===== config.mk =====
export PLATFORM = asap7
export DESIGN_NAME = uart_mmio_ctrl
export DESIGN_NICKNAME = d
export VERILOG_FILES = /design/src/rtl/uart_mmio_pkg.sv /design/src/rtl/uart_mmio_ctrl_rx_fifo.sv /design/src/rtl/uart_mmio_ctrl.sv
export SDC_FILE = /design/constraint.sdc
export NUM_CORES = 1
export LEC_CHECK = 0
export ABC_AREA = 1
export BUFFER_PORTS_ARGS = -buffer_cell BUFx3_ASAP7_75t_R
export CAP_MARGIN = 20
export CORE_AREA = 1 1 12.1 14.4
export CORNER = BC
export CTS_CLUSTER_DIAMETER = 25
export DETAILED_ROUTE_END_ITERATION = 8
export DIE_AREA = 0 0 13.1 15.4
export GPL_ROUTABILITY_DRIVEN = 0
export PLACE_DENSITY = 0.88
export SLEW_MARGIN = 40
export SYNTH_ARGS = -nofsm -noshare
export SYNTH_HDL_FRONTEND = slang
export SYNTH_SLANG_ARGS = --single-unit

===== constraint.sdc =====
# times in ps, capacitances in fF
create_clock -name clk -period 355 [get_ports clk]
set_input_delay 0 -clock clk [delete_from_list [all_inputs] [get_ports clk]]
set_output_delay 0 -clock clk [all_outputs]
set_load 10 [all_outputs]

===== src/rtl/uart_mmio_pkg.sv =====
// Shared constants for the memory-mapped UART block: opcodes, register offsets
// and the offset decoder used by the CPU-side read mux and write strobes.
package uart_mmio_pkg;

    localparam logic [3:0] IO_BASE_NIB_DEFAULT = 4'h8;

    localparam logic [5:0] OP_LW  = 6'h23;
    localparam logic [5:0] OP_LB  = 6'h20;
    localparam logic [5:0] OP_LBU = 6'h24;
    localparam logic [5:0] OP_SW  = 6'h2B;
    localparam logic [5:0] OP_SB  = 6'h28;

    localparam logic [7:0] OFF_RX_CTRL = 8'h00;
    localparam logic [7:0] OFF_RX_DATA = 8'h04;
    localparam logic [7:0] OFF_TX_CTRL = 8'h08;
    localparam logic [7:0] OFF_TX_DATA = 8'h0C;
    localparam logic [7:0] OFF_CYCLES  = 8'h10;

    typedef enum logic [2:0] {
        REG_RX_CTRL,
        REG_RX_DATA,
        REG_TX_CTRL,
        REG_TX_DATA,
        REG_CYCLES,
        REG_NONE
    } regSel_t;

    function automatic logic isLoadOp(input logic [5:0] op);
        return (op == OP_LW) || (op == OP_LB) || (op == OP_LBU);
    endfunction

    function automatic logic isStoreOp(input logic [5:0] op);
        return (op == OP_SW) || (op == OP_SB);
    endfunction

    function automatic regSel_t decodeOffset(input logic [7:0] off);
        regSel_t sel;
        case (off)
            OFF_RX_CTRL: sel = REG_RX_CTRL;
            OFF_RX_DATA: sel = REG_RX_DATA;
            OFF_TX_CTRL: sel = REG_TX_CTRL;
            OFF_TX_DATA: sel = REG_TX_DATA;
            OFF_CYCLES:  sel = REG_CYCLES;
            default:     sel = REG_NONE;
        endcase
        return sel;
    endfunction

endpackage


===== src/rtl/uart_mmio_ctrl_rx_fifo.sv =====
// Synchronous receive FIFO; occupancy count is one bit wider than the pointers
// so full and empty are distinguishable without a spare slot.
module uart_rx_fifo #(
    parameter int DEPTH = 8,
    parameter int WIDTH = 8
) (
    input  logic             clk,
    input  logic             reset,
    input  logic             push,
    input  logic             pop,
    input  logic [WIDTH-1:0] din,
    output logic [WIDTH-1:0] head,
    output logic             full,
    output logic             empty
);

    localparam int AW = $clog2(DEPTH);
    localparam logic [AW:0] FULL_COUNT = (AW+1)'(DEPTH);

    logic [WIDTH-1:0] mem [DEPTH];
    logic [AW-1:0]    wrPtr;
    logic [AW-1:0]    rdPtr;
    logic [AW:0]      count;
    logic             doPush;
    logic             doPop;

    assign doPush = push && !full;
    assign doPop  = pop && !empty;
    assign full   = (count == FULL_COUNT);
    assign empty  = (count == '0);
    assign head   = mem[rdPtr];

    always_ff @(posedge clk) begin
        if (reset) begin
            wrPtr <= '0;
            rdPtr <= '0;
            count <= '0;
        end else begin
            if (doPush) wrPtr <= wrPtr + 1'b1;
            if (doPop)  rdPtr <= rdPtr + 1'b1;
            case ({doPush, doPop})
                2'b10:   count <= count + 1'b1;
                2'b01:   count <= count - 1'b1;
                default: count <= count;
            endcase
        end
    end

    // Storage needs no reset: contents are only visible through a nonzero count.
    always_ff @(posedge clk) begin
        if (doPush) mem[wrPtr] <= din;
    end

endmodule


===== src/rtl/uart_mmio_ctrl.sv =====
// Memory-mapped UART controller sitting on the execute stage: decodes I/O loads
// and stores, buffers received bytes, holds one transmit byte, counts cycles.
module uart_mmio_ctrl
    import uart_mmio_pkg::*;
#(
    parameter int         RX_DEPTH    = 8,
    parameter logic [3:0] IO_BASE_NIB = IO_BASE_NIB_DEFAULT
) (
    input  logic        clk,
    input  logic        reset,
    input  logic        stall,
    input  logic [5:0]  opcode_e,
    input  logic [31:0] addr_e,
    input  logic [7:0]  wdata_e,
    output logic        io_sel,
    output logic [31:0] io_rdata,
    output logic        dmem_block,
    output logic [7:0]  uart_din,
    output logic        uart_din_valid,
    input  logic        uart_din_ready,
    input  logic [7:0]  uart_dout,
    input  logic        uart_dout_valid,
    output logic        uart_dout_ready
);

    logic        inIoRegion;
    logic        ioLoad;
    logic        ioStore;
    regSel_t     regSel;
    logic        rxFull;
    logic        rxEmpty;
    logic        rxPush;
    logic        rxPop;
    logic [7:0]  rxHead;
    logic        txFull;
    logic [7:0]  txHold;
    logic [31:0] cycles;
    logic        txAccept;
    logic        txHandshake;
    logic        cyclesClear;
    logic [19:0] unusedAddrBits;

    assign unusedAddrBits = addr_e[27:8];

    assign inIoRegion = (addr_e[31:28] == IO_BASE_NIB);
    assign ioLoad     = isLoadOp(opcode_e) && inIoRegion;
    assign ioStore    = isStoreOp(opcode_e) && inIoRegion;
    assign regSel     = decodeOffset(addr_e[7:0]);

    assign io_sel     = ioLoad;
    assign dmem_block = ioLoad || ioStore;

    assign uart_dout_ready = !rxFull;
    assign rxPush = uart_dout_valid && !rxFull;
    assign rxPop  = ioLoad && (regSel == REG_RX_DATA) && !stall && !rxEmpty;

    // Acceptance uses the pre-edge txFull, so a store racing a handshake is dropped.
    assign txAccept    = ioStore && (regSel == REG_TX_DATA) && !stall && !txFull;
    assign txHandshake = txFull && uart_din_ready;
    assign cyclesClear = ioStore && (regSel == REG_CYCLES) && !stall;

    assign uart_din       = txHold;
    assign uart_din_valid = txFull;

    uart_rx_fifo #(
        .DEPTH(RX_DEPTH),
        .WIDTH(8)
    ) rxFifo (
        .clk  (clk),
        .reset(reset),
        .push (rxPush),
        .pop  (rxPop),
        .din  (uart_dout),
        .head (rxHead),
        .full (rxFull),
        .empty(rxEmpty)
    );

    always_ff @(posedge clk) begin
        if (reset) begin
            txFull <= 1'b0;
            txHold <= '0;
            cycles <= '0;
        end else begin
            if (txAccept) begin
                txHold <= wdata_e;
                txFull <= 1'b1;
            end else if (txHandshake) begin
                txFull <= 1'b0;
            end
            cycles <= cyclesClear ? 32'd0 : cycles + 32'd1;
        end
    end

    always_comb begin
        io_rdata = '0;
        if (ioLoad) begin
            case (regSel)
                REG_RX_CTRL: io_rdata = {31'b0, !rxEmpty};
                REG_RX_DATA: io_rdata = {24'b0, rxEmpty ? 8'h00 : rxHead};
                REG_TX_CTRL: io_rdata = {31'b0, !txFull};
                REG_CYCLES:  io_rdata = cycles;
                default:     io_rdata = '0;
            endcase
        end
    end

endmodule

======== After elaboration in Yosys (flattened, before gate mapping) ========
Memory sizes are Yosys's and may differ from the RTL's. A register that Yosys moved wholly into a read port is not among the register bits.
Cells that the tools add are included.
word-level totals
  bits in registers ....................... 51
  bits in latches ......................... 0
  RAM bits ................................ 64
  bits in read-only memories .............. 0
  bits of input ports ..................... 59
  output and inout port bits .............. 44
  word-level logic and storage cells ...... 68
  memories kept ........................... 1
cells by class
  add/sub/neg operators ................... 5
  multipliers ............................. 0
  div/mod/pow operators ................... 0
  order comparisons ....................... 0
  eq/ne operators ......................... 17
  shifts and indexed selects .............. 0
  mux-type cells .......................... 11
  bitwise operators ....................... 0
  reduce and logical (&&, ||, !) cells .... 28
memories
  memory      depth  bits a word  read ports  clocked after memory_dff  write ports  line                          RTL
  rxFifo.mem  8      8            1           1                         1            uart_mmio_ctrl_rx_fifo.sv:20  logic [WIDTH-1:0] mem [DEPTH];
operator list
  kind                   count
  $pmux 32 s4            1
  $add 32x1->32 const B  1
  $mux 32                1
  $eq 6x6->1 const B     5
  $eq 8x4->1 const B     2
  $pmux 3 s5             1
  $logic_and 1x1->1      14
  $eq 4x4->1 const B     2
  $eq 8x3->1 const B     1
  $eq 8x5->1 const B     1
  $logic_not 8->1        1
  $mux 8                 1
  $pmux 4 s2             1
  $add 3x1->3 const B    2
  $eq 3x2->1 const B     2
  $mux 3                 2
  $add 4x1->4 const B    1
  $logic_not 1->1        4
  $logic_not 4->1        1
  $logic_or 1x1->1       4
  $mux 1                 4
  $reduce_bool 2->1      2
  $sub 4x1->4 const B    1
  $eq 3x1->1 const B     1
  other kinds (5)        5

======== Depth between registers and ports, before layout ========
Gate-level depths: netlist of the first run.
  depth in word-level cells ............... 10
  mapped depth ............................ 12
  gate-level depth less buffers ........... 12

======== By module ========
A second synthesis of the first run with hierarchy kept.
unflattened totals
  cell total of the unflattened synthesis .. 772
  area, all modules ....................... 94.712 sq um
modules (own cells, without submodules)
  module          times used  cells an instance  area each (sq um)  seq. area each (sq um)
  uart_rx_fifo    1           392                51.569             22.453
  uart_mmio_ctrl  1           380                43.142             11.956

======== Least setup slack after synthesis of the first run ========
Ideal clock, no wire load.
  path type ............................... register to register
  from .................................... register rxFifo.count[0]
  to ...................................... register rxFifo.count[2]
  setup time .............................. 15.2 ps
  data arrival time ....................... 218.2 ps
  data required time ...................... 339.8 ps
  path slack .............................. 121.6 ps
  cell stages (with the launch flop) ...... 12
  path buffers ............................ 0
  period minus slack after synthesis ...... 233.4 ps
  cell sequence ........................... DFFHQNx1 > NAND2x2 > NOR2x2 > NAND2x2 > NAND2x2 > INVx2 > NOR2x2 > FAx1 > XNOR2x2 > OAI21x1 > OA21x2 > NOR2x1
on the way
  cells in the longest elaborated chain, start to end .. 6
  elaborated cells between the ends (all ways) .. 14
  those cells by class .................... add/sub: 2; eq/ne: 3; mux: 1; reduce/logical: 8
RTL lines
  element                                          line                          RTL
  start: declaration                               uart_mmio_ctrl_rx_fifo.sv:23  logic [AW:0] count;
  start signal: assignment                         uart_mmio_ctrl_rx_fifo.sv:42  2'b10: count <= count + 1'b1;
  start signal: assignment                         uart_mmio_ctrl_rx_fifo.sv:43  2'b01: count <= count - 1'b1;
  start signal: assignment                         uart_mmio_ctrl_rx_fifo.sv:44  default: count <= count;
  $eq 4x4->1 (*)                                   uart_mmio_ctrl_rx_fifo.sv:29  assign full = (count == FULL_COUNT);
  $logic_not 1->1 (*)                              -
  named net uart_dout_ready                        uart_mmio_ctrl.sv:23          output logic uart_dout_ready
  $logic_and 1x1->1                                uart_mmio_ctrl.sv:54          assign rxPush = uart_dout_valid && !rxFull;
  $logic_and 1x1->1 (*)                            uart_mmio_ctrl_rx_fifo.sv:27  assign doPush = push && !full;
  $eq 2x1->1 or $eq 2x2->1 (tied branches)         uart_mmio_ctrl_rx_fifo.sv:41  case ({doPush, doPop})
  $pmux 4 s2 or $reduce_bool 2->1 (tied branches)  -
Mark *: on every way through the listed nets, which the timed path passes. The rest lies on a longest branch.
A chain may end at the register's enable or synchronous reset.

==> results of run 1 <==
## power groups by stage
stage	combinational [uW]	sequential (uW)	clock, uW
after global routing	234	650	701
after detailed placement	193	661	0
final	225	647	684
after global placement	189	660	0
after floorplan	167	658	0
after CTS	221	647	683
## worst max-delay path, stage by stage (launching register included)
cell and delay, ps:
DFFHQNx1 38, BUFx3 32, INVx1 12, BUFx3 30, AO21x1 26, AO21x1 16, AO21x1 17, AND2x2 17
AO21x1 16, AOI21x1 10, BUFx3 24
## per-layer routing
metal / vias to the layer above / wire [um] / global-route usage [%]
M7: - / 0 / 0
M6: 2 / 0 / 0
M5: 2 / 83 / 4.03
M4: 74 / 174 / 3.14
M3: 425 / 1000 / 25.5
M2: 3582 / 589 / 22.9
M1: 2715 / - / -
## how the worst max path moves through the flow
stage	from	to	slack (ps)	depth (start not counted)
CTS	register	io_rdata[0]	53	10
global route	register	io_rdata[0]	33	10
global placement	register	io_rdata[0]	118	10
detailed placement	addr_e[6]	cycles[16]	114	8
finish	register	io_rdata[0]	40	10
floorplan	rxFifo.count[0]	rxFifo.count[2]	122	11
## through the flow
step / setup WS [ps] / instances / util, % / hold WS (ps) / instance area (sq um)
after global routing: 33.5 / 1002 / 75.2 / 2.36 / 110
after detailed placement: 114 / 871 / 65.4 / 13.6 / 95.8
after floorplan: 122 / 720 / - / 1.56 / 88.4
after global placement: 118 / 871 / 65.4 / 13.1 / 95.8
after CTS: 52.6 / 1001 / 75.2 / 0.101 / 110
final: 40.2 / 1002 / 75.2 / 4.24 / 110
## registers in the layout (all words and copies together), names as in the netlist, named ones only
signal / count
rxFifo.mem: 64
cycles: 32
uart_din: 8
rxFifo.count: 4
rxFifo.rdPtr: 3
rxFifo.wrPtr: 3
uart_din_valid: 1
## timing repair
action,in CTS,in global routing
endpoints found under the hold margin,99,1
hold buffers,98,1
setup buffers,0,0
## final cells by class
type | count | share of cell area (%)
repair buffers | 187 | 13.5
well taps | 98 | 2.59
clock buffers | 20 | 4.25
inverters | 85 | 3.44
clock inverters | 12 | 2.26
multi-input cells | 482 | 42.7
flip-flops and latches | 118 | 31.2
## cell usage after synthesis, types with 3 or more instances
| library cell | count |
|---|---|
| AND5x1 | 3 |
| NAND2x2 | 5 |
| AO21x1 | 137 |
| NOR2x2 | 5 |
| AND2x2 | 13 |
| BUFx6f | 6 |
| INVx2 | 5 |
| AND3x1 | 57 |
| XOR2x2 | 3 |
| OA21x2 | 16 |
| INVx1 | 80 |
| BUFx2 | 19 |
| DFFHQNx1 | 118 |
| BUFx3 | 9 |
| NAND3x1 | 8 |
| NOR3x1 | 3 |
| AOI21x1 | 42 |
| OAI21x1 | 26 |
| NAND2x1 | 36 |
| OR4x1 | 4 |
| NOR2x1 | 107 |
| AO21x2 | 6 |
| AND4x1 | 3 |
## cell families after synthesis
logic type | after synthesis
compound gates | 230
xor+xnor | 4
fa+ha+maj | 1
buf+inv | 120
flops | 118
simple gates | 247
==> flow_metrics.tcl, run 1 <==
set metrics [dict create \
    worstSkewPairLatency_ps 63 \
    cts_tree "done" \
    grt-ovfl-total 0 \
    power_switching_share_pct 26.6 \
    share_comb_of_total_power_pct 14.5 \
    synth_area_leaders "DFFHQNx1 (39%), AO21x1 (14%), NOR2x1 (11%), AND3x1 (5.6%), AOI21x1 (5.5%)" \
    reg2reg_depth 10 \
    start_kind "register" \
    worst_ir_drop_vdd_mv 7.23 \
    syn_nets 780 \
    hold_start "addr_e[3]" \
    io_buffers 82 \
    arrival_ps 315 \
    switchingPower_uw 414 \
    grt.total_usage_pct 11.5 \
    clock_sinks 118 \
    report.power.total_uw 1560 \
    num_vias 6800 \
    fp-row-count 49 \
    synthXorXnorAreaFrac_pct 0.726 \
    multiInputGateArea_sq_um 47.0 \
    p_leak_uw 0.0688 \
    wire_per_inst_um 1.85 \
    setup_tns_ps 0 \
    synthSimpleGateAreaFrac_pct 26.7 \
    wl_um 1850 \
    clock_power_share_pct 43.9 \
    drc 0 \
    layout.nets 951 \
    min_path_cells 6 \
    setup_viol 0 \
    synth-warning-count 1 \
    die_x_um 13.1 \
    hp-class "input pin to register" \
    synth.avg_cell_area_sq_um 0.123 \
    drtIter0Drc 93 \
    initial_core_util_pct 60.4 \
    fp.coreArea_sq_um 146 \
    post-synth-top-area-cell "DFFHQNx1" \
    drtPass1Iterations 6 \
    drv_cap 0 \
    critPathKind "register to primary output" \
    seqCellArea_sq_um 34.4 \
    synth_cell_type_count 32 \
    drive_above_1_share_pct 30.6 \
    ys_ff_latch 118 \
    yosysSeqAreaShare_pct 38.9 \
    io_pins 103 \
    area_delta_synth_final_pct 24.6 \
    cts_root_buf "BUFx4" \
    dp_hpwl_um 1160 \
    fmax_ghz 3.18 \
    hold_viol 0 \
    layout_commonest_cell "AO21x1" \
    reg2reg_from "rxFifo.count[3]" \
    slew_violations 0 \
    syn_inst 720 \
    ant_nets 0 \
    grt_start_max_net_pins 35 \
    fp.dieArea_sq_um 202 \
    r2r_slack_ps 106 \
    crit_path_end_kind "primary output" \
    syn_area_sq_um 88.4 \
    path_clk_slew_ps 12 \
    finalCritPeriodShare_pct 88.7 \
    nFillCells 625 \
    max_slew_margin_pct 55.4 \
    most-common-layout-cells "AO21x1 (137), DFFHQNx1 (118), NOR2x1 (107), BUFx2 (99), BUFx3 (88)" \
    power.density_nw_per_um2 14100 \
    synth-main-ff-cell "DFFHQNx1" \
    finClkSkew_ps 5.03 \
    die_h_um 15.4 \
    worst_slew_pin_slew_ps 143 \
    worstPathRequired_ps 355 \
    status "completed" \
    synth_fa_ha_area_share_pct 0.231 \
    cts_max_level 4 \
    n_antenna_cell 0 \
    power.share.sequential_pct 41.6 \
    cts_resized 0 \
    synth_top_area_share_pct 38.9 \
    reg2reg_to "rxFifo.count[2]" \
    rsz0062_at_grt "no" \
    grt_pass1_vias 6632 \
    synth_compound_area_share_pct 25.6 \
    grt_pass1_wl_um 3040 \
    period_minus_slack_ps 315 \
    p_int_uw 1140 \
    via_per_inst 6.79 \
    clk_path_buf_depth 2 \
    synth_comb_area_leader "simple AND/OR/NAND/NOR gates" \
    numCtsBuffers 17 \
    path_max_fanout 31 \
    synth-async-reset-ratio_pct 0 \
]
No activity file was read; power rests on OpenSTA's default activity.
==> inputs of run 2 (changes only) <==
- CORE_AREA: 1 1 12.1 14.4 -> 1.5 1.5 12.6 14.9
- DIE_AREA: 0 0 13.1 15.4 -> 0 0 14.1 16.4
==> run 2 against run 1 <==
Setup slack lost 7.2 ps; global-route usage decreased by 0.98 points; design area hardly changed.
==> flow_metrics.tcl, run 2 (same netlist as run 1, synthesis figures left out) <==
set metrics [dict create \
    status "completed" \
    wire_per_inst_um 1.99 \
    fp.dieArea_sq_um 231 \
    hold_viol 0 \
    min_path_cells 6 \
    grt_start_max_net_pins 35 \
    reg2reg_depth 8 \
    hold_start "addr_e[3]" \
    clk_path_buf_depth 2 \
    critPathKind "register to primary output" \
    largest_reg_flops 64 \
    cts_root_buf "BUFx4" \
    slew_violations 0 \
    fp.coreArea_sq_um 146 \
    grt_pass1_vias 6671 \
    r2r_slack_ps 100 \
    layout_commonest_cell "AO21x1" \
    wl_um 1990 \
    nFillCells 639 \
    initial_core_util_pct 60.4 \
    cts_max_level 4 \
    via_per_inst 6.98 \
    reg2reg_to "rxFifo.mem[5][2]" \
    reg2reg_from "rxFifo.count[2]" \
    max_slew_margin_pct 53.8 \
    path_clk_slew_ps 11 \
    n_antenna_cell 0 \
    worst_ir_drop_vdd_mv 7.16 \
    worstPathRequired_ps 355 \
    io_buffers 82 \
    crit_path_end_kind "primary output" \
    arrival_ps 322 \
    drtIter0Drc 94 \
    path_max_fanout 31 \
    grt.total_usage_pct 10.5 \
    setup_tns_ps 0 \
    power.density_nw_per_um2 15300 \
    dp_hpwl_um 1220 \
    finalCritPeriodShare_pct 90.7 \
    die_h_um 16.4 \
    grt-ovfl-total 0 \
    hp-class "input pin to register" \
    setup_viol 0 \
    seqCellArea_sq_um 34.4 \
    numCtsBuffers 17 \
    start_kind "register" \
    drc 0 \
    clock_sinks 118 \
    design_area_sq_um 110 \
    most-common-layout-cells "AO21x1 (137), DFFHQNx1 (118), NOR2x1 (107), BUFx2 (100), BUFx3 (88)" \
    cts_tree "done" \
    p_leak_uw 0.0701 \
    multiInputGateArea_sq_um 47.0 \
    period_minus_slack_ps 322 \
    holdPathEnd "rxFifo.rdPtr[0]" \
    layout.nets 949 \
    largest-register "rxFifo.mem" \
    post-place-ws_ps 110 \
    die_x_um 14.1 \
    place_area_sq_um 95.8 \
    ant_nets 0 \
    area_delta_synth_final_pct 24.7 \
    fmax_ghz 3.11 \
    cts_resized 0 \
    rsz0062_at_grt "no" \
    worstSkewPairLatency_ps 62 \
    drive_above_1_share_pct 30.5 \
    io_pins 103 \
    grt_pass1_wl_um 3180 \
    cts_setup_buffers 0 \
    drv_cap 0 \
    worst_slew_pin_slew_ps 148 \
    fp-row-count 49 \
    finClkSkew_ps 4.28 \
    num_vias 6984 \
    setup_slack_ps 32.9 \
    drtPass1Iterations 4 \
]
-- run 2: changes by cell type in the layout (fill, tap and decap cells not counted), sizes merged --
cell	delta
CKINVDC	-5
INV	-4
BUF	+7
-- run 2: area by class of cell --
cell class,count,share of cell area [%]
clock buffer,29,6.46
clock inverter,3,0.225
inverter,85,3.44
multi-input combinational,482,42.7
sequential,118,31.2
tap,98,2.59
timing repair buffer,185,13.4
-- run 2: worst max path at each step --
stage                                  to  cells after the start
after floorplan           rxFifo.count[2]                     11
final                         io_rdata[2]                      9
after detailed placement      io_rdata[2]                      9
after CTS                     io_rdata[2]                      9
after global placement        io_rdata[2]                      9
after global routing          io_rdata[2]                      9
-- run 2: critical path: stages, from the launching register on --
cell and delay, ps:
DFFHQNx1 36, BUFx3 32, INVx1 42, BUFx3 35
AO21x1 22, AO21x1 17, AOI21x1 12, OAI21x1 13
AOI21x1 14, BUFx3 25
-- run 2: per-layer routing --
layer | global-route usage (%) | wire, um | vias up
M7 | 0 | 0 | -
M6 | 0 | 0 | 0
M5 | 3.55 | 106 | 0
M4 | 2.39 | 168 | 100
M3 | 24.1 | 1080 | 487
M2 | 20.6 | 638 | 3686
M1 | - | - | 2711
-- run 2: per-stage QoR --
stage / power [uW] / cells / hold WS [ps] / util [%]
detailed placement: 854 / 871 / 13.5 / 65.4
global route: 1720 / 1000 / 2.75 / 75.3
CTS: 1680 / 1000 / 1.18 / 75.3
finish: 1690 / 1000 / 3.82 / 75.3
global placement: 849 / 871 / 13.0 / 65.4
floorplan: 825 / 720 / 1.56 / -
-- run 2: report_power, final --
part | switching, uW | internal [uW] | total [uW]
Combinational | 97.1 | 132 | 229
Sequential | 45.5 | 603 | 649
Clock | 233 | 581 | 813
-- run 2: what timing repair did --
| action | CTS | global route |
|---|---|---|
| hold endpoints to repair | 98 | 0 |
| setup endpoints to repair | 0 | 0 |
| hold buffers | 97 | 0 |
==> inputs of run 3 (changes only) <==
- CAP_MARGIN: 20 -> unset
- RECOVER_POWER: unset -> 50
- TNS_END_PERCENT: unset -> 100
==> run 3 against run 2 <==
Worst hold slack improved by 0.31 ps; sequential power barely moved; clock power about the same; combinational power hardly changed; total power about the same; critical path depth unchanged; flip-flop and latch count unchanged; critical path type unchanged; highest routed layer unchanged.
==> flow_metrics.tcl, run 3 (same netlist as run 1, synthesis figures left out) <==
set metrics [dict create \
    switchingPower_uw 374 \
    die_x_um 14.1 \
    place_area_sq_um 95.8 \
    largest_reg_flops 64 \
    finalCritPeriodShare_pct 90.9 \
    drv_cap 0 \
    hold_viol 0 \
    critPathKind "register to primary output" \
    cts_setup_buffers 0 \
    power.share.sequential_pct 38.4 \
    area_delta_synth_final_pct 23.2 \
    stdcell_count 1000 \
    path_max_fanout 31 \
    worst_slew_pin_slew_ps 148 \
    design_area_sq_um 109 \
    final_core_util_pct 74.4 \
    drive_above_1_share_pct 29.0 \
    path_clk_slew_ps 11 \
    dp.cells 871 \
    crit_path_end_kind "primary output" \
    start_kind "register" \
    power_switching_share_pct 22.2 \
    layout.nets 949 \
    num_vias 6968 \
    p_int_uw 1320 \
    grt_pass1_wl_um 3180 \
    grt-ovfl-total 0 \
    setup_viol 0 \
    reg2reg_from "rxFifo.count[2]" \
    share_comb_of_total_power_pct 13.5 \
    clock_sinks 118 \
    worstSkewPairLatency_ps 62 \
    rsz0062_at_grt "no" \
    largest-register "rxFifo.mem" \
    grt.total_usage_pct 10.5 \
    cts_tree "done" \
    most-common-layout-cells "AO21x1 (137), BUFx2 (137), DFFHQNx1 (118), NOR2x1 (111), INVx1 (83)" \
    p_leak_uw 0.0682 \
    cts_max_level 4 \
    wire_per_inst_um 1.99 \
    initial_core_util_pct 60.4 \
    clock_power_share_pct 48.2 \
    hp-class "input pin to register" \
    fmax_ghz 3.10 \
    drtIter0Drc 91 \
    slew_violations 0 \
    arrival_ps 323 \
    worst_ir_drop_vdd_mv 7.18 \
    io_buffers 82 \
    grt_pass1_vias 6671 \
    power.density_nw_per_um2 15500 \
    clk_path_buf_depth 2 \
    ant_nets 0 \
    io_pins 103 \
    whs_ps 4.13 \
    setup_tns_ps 0 \
    max_slew_margin_pct 53.8 \
    cts_root_buf "BUFx4" \
    die_h_um 16.4 \
    drtPass1Iterations 3 \
    fp.coreArea_sq_um 146 \
    dp_hpwl_um 1220 \
    grt_start_max_net_pins 35 \
    period_minus_slack_ps 323 \
    wl_m4_um 168 \
    r2r_slack_ps 65 \
    reg2reg_depth 8 \
    reg2reg_to "rxFifo.mem[5][2]" \
    wl_um 1990 \
    fp-row-count 49 \
    wl_m3_um 1070 \
    wl_m2_um 643 \
    finClkSkew_ps 4.34 \
    crit_end "io_rdata[2]" \
    numCtsBuffers 17 \
    min_path_cells 6 \
    n_antenna_cell 0 \
    worstPathRequired_ps 355 \
    via_per_inst 6.97 \
    drc 0 \
    status "completed" \
    fp.dieArea_sq_um 231 \
]
==> run 3: stage by stage <==
step / setup WS (ps) / power (uW)
floorplan: 122 / 825
global placement: 110 / 849
detailed placement: 110 / 854
CTS: 42.5 / 1680
global route: 21.8 / 1720
finish: 32.3 / 1690
==> run 3: worst min path at each step <==
stage	from	to	slack (ps)
floorplan	wdata_e[0]	uart_din[0]	2
global placement	wdata_e[3]	uart_din[3]	13
detailed placement	wdata_e[3]	uart_din[3]	13
CTS	addr_e[3]	rxFifo.rdPtr[0]	1
global route	addr_e[3]	rxFifo.rdPtr[0]	3
finish	addr_e[3]	rxFifo.rdPtr[0]	4
==> run 3: cell type report <==
type / count / area, sq um
flip-flops and latches: 118 / 34.4
clock inverters: 3 / 0.248
clock buffers: 29 / 7.12
fillers: 660 / 37.5
repair buffers: 185 / 14.2
multi-input cells: 482 / 46.3
inverters: 85 / 3.75
well taps: 98 / 2.86
==> run 3: power by group through the flow <==
| stage | Combinational [uW] | Sequential [uW] | Clock [uW] |
|---|---|---|---|
| 5_1_grt | 236 | 651 | 829 |
| 3_5_place_dp | 192 | 662 | 0 |
| 4_1_cts | 224 | 647 | 809 |
| 2_1_floorplan | 167 | 658 | 0 |
| 3_3_place_gp | 189 | 660 | 0 |
| 6_report | 228 | 648 | 814 |
==> run 3: routing by layer <==
layer,track usage [%],up-vias,share of wire [%]
M1,-,2713,-
M2,20.6,3695,32
M3,24.1,455,54
M4,2.39,105,8.4
M5,3.55,0,5.4
M6,0,0,0
M7,0,-,0
==> run 3: repair_timing <==
| item | CTS | global route |
|---|---|---|
| endpoints found under the setup margin | 0 | 0 |
| hold buffers | 97 | 0 |
| gates resized for setup | 0 | 0 |
| endpoints found under the hold margin | 98 | 0 |
==> run 3: critical path, cell delays in order (launching register included) <==
cell	delay, ps
DFFHQNx1	36
BUFx3	32
INVx1	42
BUFx3	35
AO21x1	22
AO21x1	17
AOI21x1	12
OAI21x1	13
AOI21x1	15
BUFx3	25
